===== src/rtl/serial_add_ctrl.sv =====
// Bit-serial adder: one full-adder cell stepped over WIDTH cycles, LSB first, with start/done handshake.
// Optional macro SERIAL_SUBTRACT_EN adds a sub input that turns the operation into A - B.
module serial_add_ctrl #(
  parameter int WIDTH = 8
) (
  input  logic             clk,
  input  logic             rst,
  input  logic             start,
  input  logic [WIDTH-1:0] a,
  input  logic [WIDTH-1:0] b,
  input  logic             cin,
`ifdef SERIAL_SUBTRACT_EN
  input  logic             sub,
`endif
  output logic             ready,
  output logic             busy,
  output logic             done,
  output logic [WIDTH-1:0] res,
  output logic             cout
);

  localparam int CW = $clog2(WIDTH) + 1;

  typedef enum logic [1:0] {
    S_IDLE,
    S_RUN,
    S_DONE
  } state_t;

  state_t           state;
  state_t           state_nxt;
  logic [WIDTH-1:0] a_sr;
  logic [WIDTH-1:0] b_sr;
  logic [WIDTH-1:0] sum_sr;
  logic [WIDTH-1:0] sum_shift;
  logic [WIDTH-1:0] b_load;
  logic             c_load;
  logic             carry;
  logic             fa_sum;
  logic             fa_cout;
  logic             load;
  logic             last;
  logic [CW-1:0]    cnt;

  // The single full-adder cell shared by every bit step.
  assign fa_sum  = a_sr[0] ^ b_sr[0] ^ carry;
  assign fa_cout = (a_sr[0] & b_sr[0]) | (carry & (a_sr[0] ^ b_sr[0]));
  assign last    = (cnt == CW'(WIDTH - 1));

  generate
    if (WIDTH == 1) begin : g_w1
      assign sum_shift = fa_sum;
    end else begin : g_wn
      assign sum_shift = {fa_sum, sum_sr[WIDTH-1:1]};
    end
  endgenerate

  always_comb begin
`ifdef SERIAL_SUBTRACT_EN
    b_load = sub ? ~b : b;
    c_load = sub ? 1'b1 : cin;
`else
    b_load = b;
    c_load = cin;
`endif
  end

  // NOTE: state registers use non-blocking assignments so every flop samples pre-edge values.
  always_ff @(posedge clk or posedge rst) begin
    if (rst) begin
      state <= S_IDLE;
    end else begin
      state <= state_nxt;
    end
  end

  // NOTE: every output of this block gets a default first, so no path can infer a latch.
  always_comb begin
    state_nxt = state;
    ready     = 1'b0;
    busy      = 1'b0;
    done      = 1'b0;
    load      = 1'b0;
    case (state)
      S_IDLE: begin
        ready = 1'b1;
        if (start) begin
          load      = 1'b1;
          state_nxt = S_RUN;
        end
      end
      S_RUN: begin
        busy = 1'b1;
        if (last) begin
          state_nxt = S_DONE;
        end
      end
      S_DONE: begin
        ready = 1'b1;
        done  = 1'b1;
        if (start) begin
          load      = 1'b1;
          state_nxt = S_RUN;
        end else begin
          state_nxt = S_IDLE;
        end
      end
      default: state_nxt = S_IDLE;
    endcase
  end

  // NOTE: all datapath flops are reset, so an aborted operation leaves no stale result behind.
  always_ff @(posedge clk or posedge rst) begin
    if (rst) begin
      a_sr   <= '0;
      b_sr   <= '0;
      sum_sr <= '0;
      carry  <= 1'b0;
      cnt    <= '0;
      res    <= '0;
      cout   <= 1'b0;
    end else if (load) begin
      a_sr  <= a;
      b_sr  <= b_load;
      carry <= c_load;
      cnt   <= '0;
    end else if (busy) begin
      a_sr   <= a_sr >> 1;
      b_sr   <= b_sr >> 1;
      sum_sr <= sum_shift;
      carry  <= fa_cout;
      cnt    <= cnt + CW'(1);
      // The result registers change only on the final step, so they hold through RUN.
      if (last) begin
        res  <= sum_shift;
        cout <= fa_cout;
      end
    end
  end

endmodule

===== config.mk =====
export PLATFORM = ihp-sg13g2
export DESIGN_NAME = serial_add_ctrl
export DESIGN_NICKNAME = d
export VERILOG_FILES = /design/src/rtl/serial_add_ctrl.sv
export SDC_FILE = /design/constraint.sdc
export NUM_CORES = 1
export LEC_CHECK = 0
export BUFFER_PORTS_ARGS = -buffer_cell sg13g2_buf_2
export CAP_MARGIN = 5
export CORE_UTILIZATION = 58
export DETAILED_ROUTE_END_ITERATION = 8
export PLACE_DENSITY = 0.85
export SLEW_MARGIN = 30
export SYNTH_ARGS = -nofsm -noshare
export SYNTH_HDL_FRONTEND = slang
export SYNTH_SLANG_ARGS = --single-unit

===== constraint.sdc =====
create_clock -name clk -period 3.35 [get_ports clk]
set_input_delay 0.67 -clock clk [delete_from_list [all_inputs] [get_ports clk]]
set_output_delay 0.67 -clock clk [all_outputs]
set_load 0.03 [all_outputs]

; ---- Word-level counts from Yosys, hierarchy flattened
; Cells that the tools add are included.
[op_classes]
n_addsub = 1
n_eq_ne = 5
muxes = 17
bitwise_logic = 6
n_reduce_logical = 6
[ops]
columns = cell, count
row1 = $mux W8, 4
row2 = $mux W1, 8
row3 = $mux W4, 2
row4 = $pmux W2 S3, 1
row5 = $add A4 B1 Y4 const B, 1
row6 = $eq A4 B3 Y1 const B, 1
row7 = $mux W2, 2
row8 = $ne A2 B2 Y1 const B, 2
row9 = $reduce_and A2 Y1, 2
row10 = $reduce_and A3 Y1, 1
row11 = $and A1 B1 Y1, 2
row12 = $eq A2 B1 Y1 const B, 1
row13 = $eq A2 B2 Y1 const B, 1
row14 = $logic_not A2 Y1, 1
row15 = $reduce_bool A2 Y1, 1
row16 = $reduce_or A2 Y1, 1
row17 = $xor A1 B1 Y1, 2
row18 = $not A1 Y1, 1
row19 = $or A1 B1 Y1, 1
[totals]
reg_bits = 40
out_inout_bits = 12

; ---- Depth between registers and ports, before layout
; Gate-level depths: netlist of run 1.
[logic_depth]
word_depth = 5
ltp_mapped = 6

; ---- Worst setup path before layout of run 1
; OpenSTA, ideal clock, no wires.
[synth_timing]
path_kind = in2reg
startpoint = input start
endpoint = register a_sr[0]
arrival_time_ns = 1.184
required_ns = 3.227
path_slack_ns = 2.043
cell_stages = 5
path_buffers = 1
path_cell_list = nor2b_1 nor2_2 buf_1 nand2_1 nand2_1
[synth_via]
elab_chain_cells = 3
word_cells_on_any_way = 4
cone_classes = mux: 3 / reduce/logical: 1
[synth_rtl]
columns = element, line_no
row1 = start: declaration, 8  ; input logic start,
row2 = $mux W1 (*), "87, 101"
row3 = $mux W1 (*), -
row4 = $mux W8 / $reduce_bool A2 Y1 (equally long branches), -
row5 = end signal: assignment, 128  ; a_sr <= a_sr >> 1;
row6 = end: declaration, 32  ; logic [WIDTH-1:0] a_sr;
; Every way passes the cells marked *; elsewhere a longest branch is shown, timed or not.
; A chain may end at the register's enable or synchronous reset.

; ---- Final worst setup path of run 1
[layout_timing]
startpoint = register state[0]
endpoint = output busy
[layout_via]
elab_chain_cells = 2
[layout_rtl]
columns = element, line_no
row1 = start: declaration, 30  ; state_t state;
row2 = start signal: assignment, 73  ; state <= state_nxt;
row3 = $eq A2 B1 Y1, 84  ; case (state)
row4 = $mux W1, 84
row5 = end: declaration, 16  ; output logic busy,
; Every way passes these cells.

==> out/summary.txt, run 1 <==
Power share of the sequential group: 0.619
Final Cycle Share: 0.483
Fin. Hold Viols: 0
Setup repair bufs after CTS: 0
Slew @ Worst Pin: 0.235 ns
Cell Area, Synth: 2950 sq um
Number of synthesis warnings: 1
Worst r2r dst: res[2]
Most used DFF post-synth: dfrbpq_1
CTS tree: done
Routability cong.: 0.499
Total gr overflow: 0
Max capacitance violation total: 0
H-tree levels: 3
#FFs+latches synth: 39
WHS Path Cells: 2
Worst skew pair latency: 0.22 ns
Largest net degree at the start of global routing: 9
DRC: 0
Resize count post-CTS: 0
First-pass DRT Iterations: 4
First-pass GRT wire length: 7.64 mm
Area Growth Syn to Fin: 15.6%
HP Class: flip-flop to flip-flop
Register-to-Register Path Depth: 6
Max VDD drop: 3.21 mV
Top cells by count, synth: dfrbpq_1 (39), nand2_1 (33), a22oi_1 (17)
Internal power: 1.22 mW
Port Buf Inserts: 31
Clock power share: 0.119
Top-count cell post-synth: dfrbpq_1
Rows: 18
Synth top area share: 0.647
Avg Cell Area, Syn: 21.4 sq um
Worst setup SP type: flip-flop
Total GRT Usage: 0.0635
DRT iter0 DRCs: 79
Total wire length: 4.67 mm
Synth cell types: 18
Lkg Pwr: 111 nW
Die area: 11300 sq um
Clock root cell: buf_4
CTS Buffer Depth: 2
Synth area leaders: dfrbpq_1 (65%), mux2_1 (9.8%), nand2_1 (8.1%)
Psw: 0.413 mW
Final-layout fill cell count: 215
Hold buffer count at cts: 0
Drt wl/cell: 25.0 um
Hpwl dp: 3.71 mm
Comb pwr share: 0.262
Synth Instances: 138
Leading area contributor after synthesis: dfrbpq_1
Metal3 Routed Length: 1.92 mm
Placed cells: 177
Final min period: 1.62 ns
Metal4 Routed Length: 60 um
Hold path endpoint: b_sr[6]
R2R setup slack: 2.06 ns
Drt via density: 5.96
Highest metal used: Metal4
Hold path startpoint: b_sr[6]
Setup crit end kind: output port
Initial antenna violation count: 0
ANT nets after route: 0
# setup viols final: 0
Antenna diodes: 0
DR vias: 1115
Well-Tap Cells: 0
Vias in the first global route: 1201
Final Power: 1.63 mW
R2R Path Start: state[0]
Die H: 106 um
Power per cell area: 479 nW/um^2
Final Skew: 0.00489 ns
CTS clk-pin slew, worst paths: 0.04 ns
Core ar.: 4830 sq um
Post-Syn Nets: 158
Clock buffer count from CTS: 9
Slew Limit Headroom: 0.906
CP Data Arrival Time: 0.95 ns
CP Data Required Time: 2.68 ns
Metal2 wire length: 2.69 mm
Register area share after synthesis: 0.647
Setup TNS: 0 ns
Max-fanout violation count: 0
Upper clock frequency limit: 618 MHz
Fin util: 0.706
Nets@finish: 208
Layout cell share with drive strength beyond 1: 0.235
Starting Density: 0.611
Switch share: 0.253
RSZ-0062 raised after global routing: false
Finished Layout Cells: 187
Crit path kind: flip-flop to output port
Die X-Extent: 106 um
Outcome: finished clean
Slew Limit Fails: 0
IO Count: 32
Clock Sinks: 39
Crit Path Max Fanout: 8
placed cells by master, fill, tap and decap left out, drive strengths merged:
cell and n:
buf 54, dfrbpq 39, nand2 33, a22oi 17
mux2 16, inv 8, nor2 6, xnor2 4
nor2b 2, o21ai 2, xor2 2, nand2b 1
and4 1, nand4 1, nand3 1
power groups by stage:
stage | clock network [mW] | registers (mW) | logic, mW
2_1_floorplan | 0 | 1.04 | 0.273
3_3_place_gp | 0 | 1.01 | 0.411
3_5_place_dp | 0 | 1.02 | 0.428
4_1_cts | 0.200 | 1.01 | 0.430
5_1_grt | 0.216 | 1.03 | 0.477
6_report | 0.195 | 1.01 | 0.428
cell type report:
cell class                      count  area, sq um  share of cell area
Clock buffer                        9          131              0.0383
Clock inverter                      1         5.44             0.00160
Inverter                            7         43.5              0.0128
Multi-Input combinational cell     86          938               0.275
Sequential cell                    39         1910               0.560
Timing Repair Buffer               45          383               0.112
metal layers:
layer,up-vias,GRT usage
Metal1,602,-
Metal5,-,0
Metal2,502,0.179
Metal4,0,0
Metal3,11,0.0861
worst max path at each step:
stage                     startpoint  slack [ns]  endpoint
after floorplan                  rst        1.79   a_sr[0]
after global placement           rst        1.85   b_sr[3]
after detailed placement         rst        1.80   b_sr[3]
after CTS                   state[0]        1.72      busy
after global routing        state[0]        1.63      busy
final                       state[0]        1.73      busy
cells by family after synthesis:
logic type                count (synthesis)  synth area share
xor gates and xnor gates                  6            0.0295
and+or+nand+nor                          45             0.121
DFF                                      39             0.647
muxes                                    16            0.0984
buffers and inverters                    13            0.0350
AOI/OAI and AO/OA                        19            0.0686
critical path, stage by stage (launching register included):
cell and delay (ns):
dfrbpq_1 0.22, nand2b_2 0.10, inv_4 0.07, buf_1 0.18, buf_2 0.17
sequential cells by signal (all words and copies together) (netlist names):
| register | cells |
|---|---|
| cout | 1 |
| cnt | 4 |
| carry | 1 |
| sum_sr | 7 |
| a_sr | 8 |
| state | 2 |
| b_sr | 8 |
| res | 8 |
metrics by stage:
step	area (sq um)	hold slack, ns	setup WS (ns)
floorplan	2950	0.266	1.79
global placement	3270	0.275	1.85
detailed placement	3270	0.280	1.80
CTS	3410	0.291	1.72
global route	3410	0.307	1.63
finish	3410	0.292	1.73
Power figures use the tool's default switching activity.
==> inputs of run 2 (changes only) <==
--- a/config.mk
+++ b/config.mk
@@ -7,9 +7,9 @@
 export LEC_CHECK = 0
 export BUFFER_PORTS_ARGS = -buffer_cell sg13g2_buf_2
 export CAP_MARGIN = 5
-export CORE_UTILIZATION = 58
+export CORE_UTILIZATION = 54
 export DETAILED_ROUTE_END_ITERATION = 8
-export PLACE_DENSITY = 0.85
+export PLACE_DENSITY = 0.8
 export SLEW_MARGIN = 30
 export SYNTH_ARGS = -nofsm -noshare
 export SYNTH_HDL_FRONTEND = slang
==> constraint.sdc (replaced) <==
create_clock -name clk -period 1.51 [get_ports clk]
set_input_delay 0.302 -clock clk [delete_from_list [all_inputs] [get_ports clk]]
set_output_delay 0.302 -clock clk [all_outputs]
set_load 0.03 [all_outputs]
==> run 2 against run 1 <==
  * Via count is 1.7% higher
  * Critical path depth is 1 higher
  * First-iteration DRC count is 1.3% higher
  * Clock skew is 0.00089 ns lower
  * Combinational power is 120% higher
  * Largest cell class unchanged
  * Non-clock buffer count is 3 higher
  * Largest power group unchanged
  * Sequential share of layout area is 0.41 points lower
  * Clock power is 120% higher
  * Final cell count is 1.6% higher
==> out/summary.txt, run 2 (synthesis gave the netlist of run 1 again) <==
CTS Buffer Depth: 2 (unchanged)
CP Data Required Time: 1.21 ns (was 2.68 ns)
WHS Path Cells: 3 (was 2)
Worst r2r dst: res[6] (was res[2])
Most used cell, CP: buf_2
Crit Path Max Fanout: 8 (unchanged)
Drt via density: 5.97 (was 5.96)
Starting Density: 0.560 (was 0.611)
Largest regs: a_sr x8, b_sr x8, res x8 (unchanged)
Die H: 109 um (was 106 um)
Die X-Extent: 109 um (was 106 um)
Slew Limit Headroom: 0.886 (was 0.906)
Crit path kind: flip-flop to output port (unchanged)
Highest metal used: Metal4 (unchanged)
HP Class: input port to flip-flop (was flip-flop to flip-flop)
Hold path endpoint: a_sr[7] (was b_sr[6])
CTS tree: done (unchanged)
Critical path, cell by cell: nand2b_2, inv_4, buf_1, buf_2, buf_2 (was nand2b_2, inv_4, buf_1, buf_2)
Most frequent cells in the layout: dfrbpq_1 (39), nand2_1 (33), buf_2 (33), a22oi_1 (17), mux2_1 (16) (was dfrbpq_1 (39), nand2_1 (33), buf_2 (31), a22oi_1 (17), mux2_1 (16))
DRC: 0 (unchanged)
Core ar.: 5270 sq um (was 4830 sq um)
Slowest cell on the critical path: dfrbpq_1 (unchanged)
Total wire length: 4.66 mm (was 4.67 mm)
DR vias: 1134 (was 1115)
Switch share: 0.251 (was 0.253)
Initial antenna violation count: 0 (unchanged)
R2R Path Start: state[1] (was state[0])
Total gr overflow: 0 (unchanged)
Clock buffer count from CTS: 9 (unchanged)
Metal3 Routed Length: 1.98 mm (was 1.92 mm)
Clock power share: 0.120 (was 0.119)
Max VDD drop: 4.81 mV (was 3.21 mV)
DRT iter0 DRCs: 80 (was 79)
Max incr delay on CP: 0.18 ns (was 0.22 ns)
First-pass GRT wire length: 7.59 mm (was 7.64 mm)
CP Data Arrival Time: 1.04 ns (was 0.95 ns)
Vias in the first global route: 1208 (was 1201)
Layout cell share with drive strength beyond 1: 0.242 (was 0.235)
Internal power: 2.72 mW (was 1.22 mW)
Final min period: 1.34 ns
Final Skew: 0.00400 ns (was 0.00489 ns)
Nets@finish: 211 (was 208)
Clock root cell: buf_4 (unchanged)
Crit path buf inv count: 4 (was 3)
Max-fanout violation count: 0 (unchanged)
Metal2 wire length: 2.57 mm (was 2.69 mm)
Antenna diodes: 0 (unchanged)
Rows: 19 (was 18)
Final Power: 3.63 mW (was 1.63 mW)
Routability cong.: 0.507 (was 0.499)
Comb pwr share: 0.261 (was 0.262)
Worst setup SP type: flip-flop (unchanged)
R2R setup slack: 0.31 ns (was 2.06 ns)
Metal4 Routed Length: 110 um (was 60 um)
Well-Tap Cells: 0 (unchanged)
Drt wl/cell: 24.5 um (was 25.0 um)
Slew Limit Fails: 0 (unchanged)
Slew @ Worst Pin: 0.287 ns (was 0.235 ns)
Setup TNS: 0 ns (unchanged)
Clock Sinks: 39 (unchanged)
Setup crit end kind: output port (unchanged)
Port Buf Inserts: 31 (unchanged)
Total GRT Usage: 0.0585 (was 0.0635)
Hpwl dp: 3.66 mm (was 3.71 mm)
CTS clk-pin slew, worst paths: 0.04 ns (about the same)
Hold path startpoint: a[7] (was b_sr[6])
Crit-path leading delay family: buffers and inverters (unchanged)
Worst skew pair latency: 0.22 ns (about the same)
Psw: 0.910 mW (was 0.413 mW)
Area Growth Syn to Fin: 16.4% (was 15.6%)
Power per cell area: 1060 nW/um^2 (was 479 nW/um^2)
Largest net degree at the start of global routing: 9 (unchanged)
H-tree levels: 3 (unchanged)
Upper clock frequency limit: 747 MHz
Most common cell after layout, fill and taps aside: dfrbpq_1 (unchanged)
First-pass DRT Iterations: 4 (unchanged)
IO Count: 32 (unchanged)
Fin. Hold Viols: 0 (unchanged)
ANT nets after route: 0 (unchanged)
Final Cycle Share: 0.886
Lkg Pwr: 135 nW (was 111 nW)
RSZ-0062 raised after global routing: false (unchanged)
Power share of the sequential group: 0.618 (was 0.619)
Max capacitance violation total: 0 (unchanged)
Register-to-Register Path Depth: 6 (unchanged)
Die area: 11900 sq um (was 11300 sq um)
# setup viols final: 0 (unchanged)
Outcome: finished clean (unchanged)
-- run 2: what timing repair did --
item,in CTS,in global routing
gates resized for setup,0,1
hold endpoints to repair,0,0
hold buffers,0,0
setup buffers,0,0
setup endpoints to repair,0,1
-- run 2: area by class of cell --
class	instances	area (sq um)
flip-flops and latches	39	1910
fillers	259	1840
multi-input cells	86	938
repair buffers	48	408
clock buffers	9	131
inverters	7	43.5
clock inverters	1	5.44
-- run 2: power by group through the flow --
stage / clock network (mW) / logic (mW) / registers (mW)
after global placement: 0 / 0.919 / 2.25
after global routing: 0.494 / 1.06 / 2.28
after CTS: 0.448 / 0.960 / 2.25
after floorplan: 0 / 0.605 / 2.30
after detailed placement: 0 / 0.958 / 2.26
final: 0.436 / 0.948 / 2.24
-- run 2: metrics by stage --
stage	area, sq um	cells	util	hold WS, ns	setup slack (ns)
final	3440	190	0.652	0.275	0.172
after global routing	3440	190	0.652	0.259	0.0650
after CTS	3430	190	0.651	0.270	0.0911
after detailed placement	3300	180	0.625	0.281	0.250
after global placement	3300	180	0.625	0.273	0.280
after floorplan	2950	138	-	0.266	0.321
-- run 2: tightest hold or removal path, stage by stage --
cell and delay [ns]:
buf_2 0.06, a22oi_1 0.07, inv_1 0.03
-- run 2: worst max path at each step --
stage	endpoint	cells after the start	from
floorplan	a_sr[0]	1	rst
global placement	carry	8	state[1]
detailed placement	carry	8	state[1]
CTS	busy	5	state[1]
global route	busy	5	state[0]
finish	busy	5	state[1]
-- run 2: layer usage --
layer,GRT usage,vias up
Metal1,-,605
Metal2,0.155,503
Metal3,0.0882,26
Metal4,0,0
Metal5,0,-
==> inputs of run 3 (changes only) <==
==> constraint.sdc (replaced) <==
create_clock -name clk -period 1.25 [get_ports clk]
set_input_delay 0.25 -clock clk [delete_from_list [all_inputs] [get_ports clk]]
set_output_delay 0.25 -clock clk [all_outputs]
set_load 0.03 [all_outputs]
==> run 3 against run 2 <==
  * Clock-buffer cell count did not move
  * Die area unchanged
  * Global-route usage is 0.22 points higher
  * Wire length rose by 1.9%
  * Combinational power up 27%
  * Worst setup slack worse by 0.078 ns
  * Register-to-register slack worse by 0.19 ns
  * Power is 23% higher
  * Hold slack got worse by 0.055 ns
  * Utilization up 1.1 points
  * Clock skew is 0.0010 ns lower
  * Largest cell class unchanged
  * Largest power group unchanged
==> out/summary.txt, run 3 (synthesis gave the netlist of run 1 again) <==
Final Power: 4.44 mW (was 3.63 mW)
Total gr overflow: 0 (unchanged)
First-pass DRT Iterations: 4 (unchanged)
Antenna diodes: 0 (unchanged)
Upper clock frequency limit: 865 MHz
Initial antenna violation count: 0 (unchanged)
Worst setup SP type: flip-flop (unchanged)
DR vias: 1154 (was 1134)
Critical Path End: busy (unchanged)
Crit-path leading delay family: buffers and inverters (unchanged)
Drt via density: 6.01 (was 5.97)
Die area: 11900 sq um (unchanged)
Finished Layout Cells: 192 (was 190)
Slew Limit Fails: 0 (unchanged)
CTS tree: done (unchanged)
Well-Tap Cells: 0 (unchanged)
First-pass GRT wire length: 7.86 mm (was 7.59 mm)
Final-layout fill cell count: 247 (was 259)
Most common cell after layout, fill and taps aside: dfrbpq_1 (unchanged)
Layout cell share with drive strength beyond 1: 0.266 (was 0.242)
Area Growth Syn to Fin: 18.4% (was 16.4%)
Crit path depth: 5 (unchanged)
IO Count: 32 (unchanged)
Final Skew: 0.00300 ns (was 0.00400 ns)
Max-fanout violation count: 0 (unchanged)
Clock root cell: buf_4 (unchanged)
Starting Density: 0.560 (unchanged)
R2R Path Start: state[1] (unchanged)
Outcome: finished clean (unchanged)
Fin. Hold Viols: 0 (unchanged)
Fin util: 0.663 (was 0.652)
Crit Path Max Fanout: 7 (was 8)
Most used cell, CP: buf_4 (was buf_2)
CP Data Arrival Time: 0.91 ns (was 1.04 ns)
Slowest cell on the critical path: dfrbpq_1 (unchanged)
Register-to-Register Path Depth: 6 (unchanged)
Worst skew pair latency: 0.22 ns (about the same)
ANT nets after route: 0 (unchanged)
Placed cells: 181 (was 180)
Metal2 wire length: 2.63 mm (was 2.57 mm)
# setup viols final: 0 (unchanged)
Setup TNS: 0 ns (unchanged)
Lkg Pwr: 135 nW (about the same)
Metal3 Routed Length: 2.01 mm (was 1.98 mm)
Worst Setup SP: state[1] (unchanged)
Max incr delay on CP: 0.18 ns (about the same)
Port Buf Inserts: 31 (unchanged)
Die H: 109 um (unchanged)
Max VDD drop: 5.72 mV (was 4.81 mV)
Clock buffer count from CTS: 9 (unchanged)
Core ar.: 5270 sq um (unchanged)
Drt wl/cell: 24.8 um (was 24.5 um)
Final min period: 1.16 ns
Most frequent cells in the layout: dfrbpq_1 (38), nand2_1 (33), buf_2 (32), a22oi_1 (17), mux2_1 (16) (was dfrbpq_1 (39), nand2_1 (33), buf_2 (33), a22oi_1 (17), mux2_1 (16))
RSZ-0062 raised after global routing: false (unchanged)
Critical path, cell by cell: nand2b_2, inv_4, buf_4, buf_4, buf_4 (was nand2b_2, inv_4, buf_1, buf_2, buf_2)
Slew @ Worst Pin: 0.194 ns (was 0.287 ns)
Total GRT Usage: 0.0606 (was 0.0585)
Metal4 Routed Length: 112 um (was 110 um)
Die X-Extent: 109 um (unchanged)
Nets@finish: 213 (was 211)
Max capacitance violation total: 0 (unchanged)
HP Class: input port to flip-flop (unchanged)
CTS clk-pin slew, worst paths: 0.04 ns (about the same)
Crit path kind: flip-flop to output port (unchanged)
H-tree levels: 3 (unchanged)
CTS Buffer Depth: 2 (unchanged)
R2R setup slack: 0.12 ns (was 0.31 ns)
CP Data Required Time: 1.00 ns (was 1.21 ns)
Rows: 19 (unchanged)
Crit path buf inv count: 4 (unchanged)
Routability cong.: 0.506 (was 0.507)
DRT iter0 DRCs: 76 (was 80)
Total wire length: 4.75 mm (was 4.66 mm)
Largest regs: a_sr x8, b_sr x8, res x8 (unchanged)
Worst r2r dst: res[1] (was res[6])
Hpwl dp: 3.78 mm (was 3.66 mm)
Largest net degree at the start of global routing: 9 (unchanged)
Setup crit end kind: output port (unchanged)
DRC: 0 (unchanged)
Final Cycle Share: 0.925
Clock Sinks: 39 (unchanged)
Hold buffer count at cts: 0 (unchanged)
Vias in the first global route: 1224 (was 1208)
Slew Limit Headroom: 0.923 (was 0.886)
Hold Slack: 0.220 ns (was 0.275 ns)
Power per cell area: 1270 nW/um^2 (was 1060 nW/um^2)
## run 3: area by class of cell
cell class                      instances  area [sq um]  area share
Inverter                                7          43.5      0.0125
Clock buffer                            9           131      0.0374
Timing Repair Buffer                   50           466       0.133
Clock inverter                          1          5.44     0.00156
Sequential cell                        39          1910       0.547
Multi-Input combinational cell         86           938       0.268
## run 3: report_power, final
group	internal [mW]	switching, mW
registers	2.48	0.233
clock network	0.266	0.261
logic	0.578	0.625
## run 3: what timing repair did
action | in CTS | in global routing
cloned | 0 | 0
setup buffers | 0 | 1
setup endpoints to repair | 1 | 2
pin swaps | 0 | 0
resized for setup | 2 | 4
## run 3: how the worst min path moves through the flow
stage | end | from | depth (start not counted) | slack (ns)
2_1_floorplan | a_sr[1] | a_sr[1] | 2 | 0.27
3_3_place_gp | b_sr[5] | b_sr[5] | 2 | 0.29
3_5_place_dp | b_sr[4] | b_sr[4] | 2 | 0.28
6_report | a_sr[7] | a[7] | 3 | 0.22
4_1_cts | a_sr[7] | a[7] | 3 | 0.21
5_1_grt | a_sr[7] | a[7] | 3 | 0.20
## run 3: per-stage QoR
stage	instance area [sq um]	worst slack [ns]
after global routing	3500	0.0288
after global placement	3330	0.144
after CTS	3470	0.0372
after floorplan	2950	0.113
final	3500	0.0941
after detailed placement	3330	0.0352
## run 3: metal layers
metal / global-route usage / vias to the layer above / part of all wire
Metal1: - / 612 / -
Metal2: 0.161 / 518 / 0.55
Metal3: 0.0909 / 24 / 0.42
Metal4: 0 / 0 / 0.024
Metal5: 0 / - / 0
## run 3: worst min-delay path: cells and delay by family
family / cells / cell delay, ns
AO/OA/AOI/OAI: 1 / 0.07
buffers and inverters: 2 / 0.09
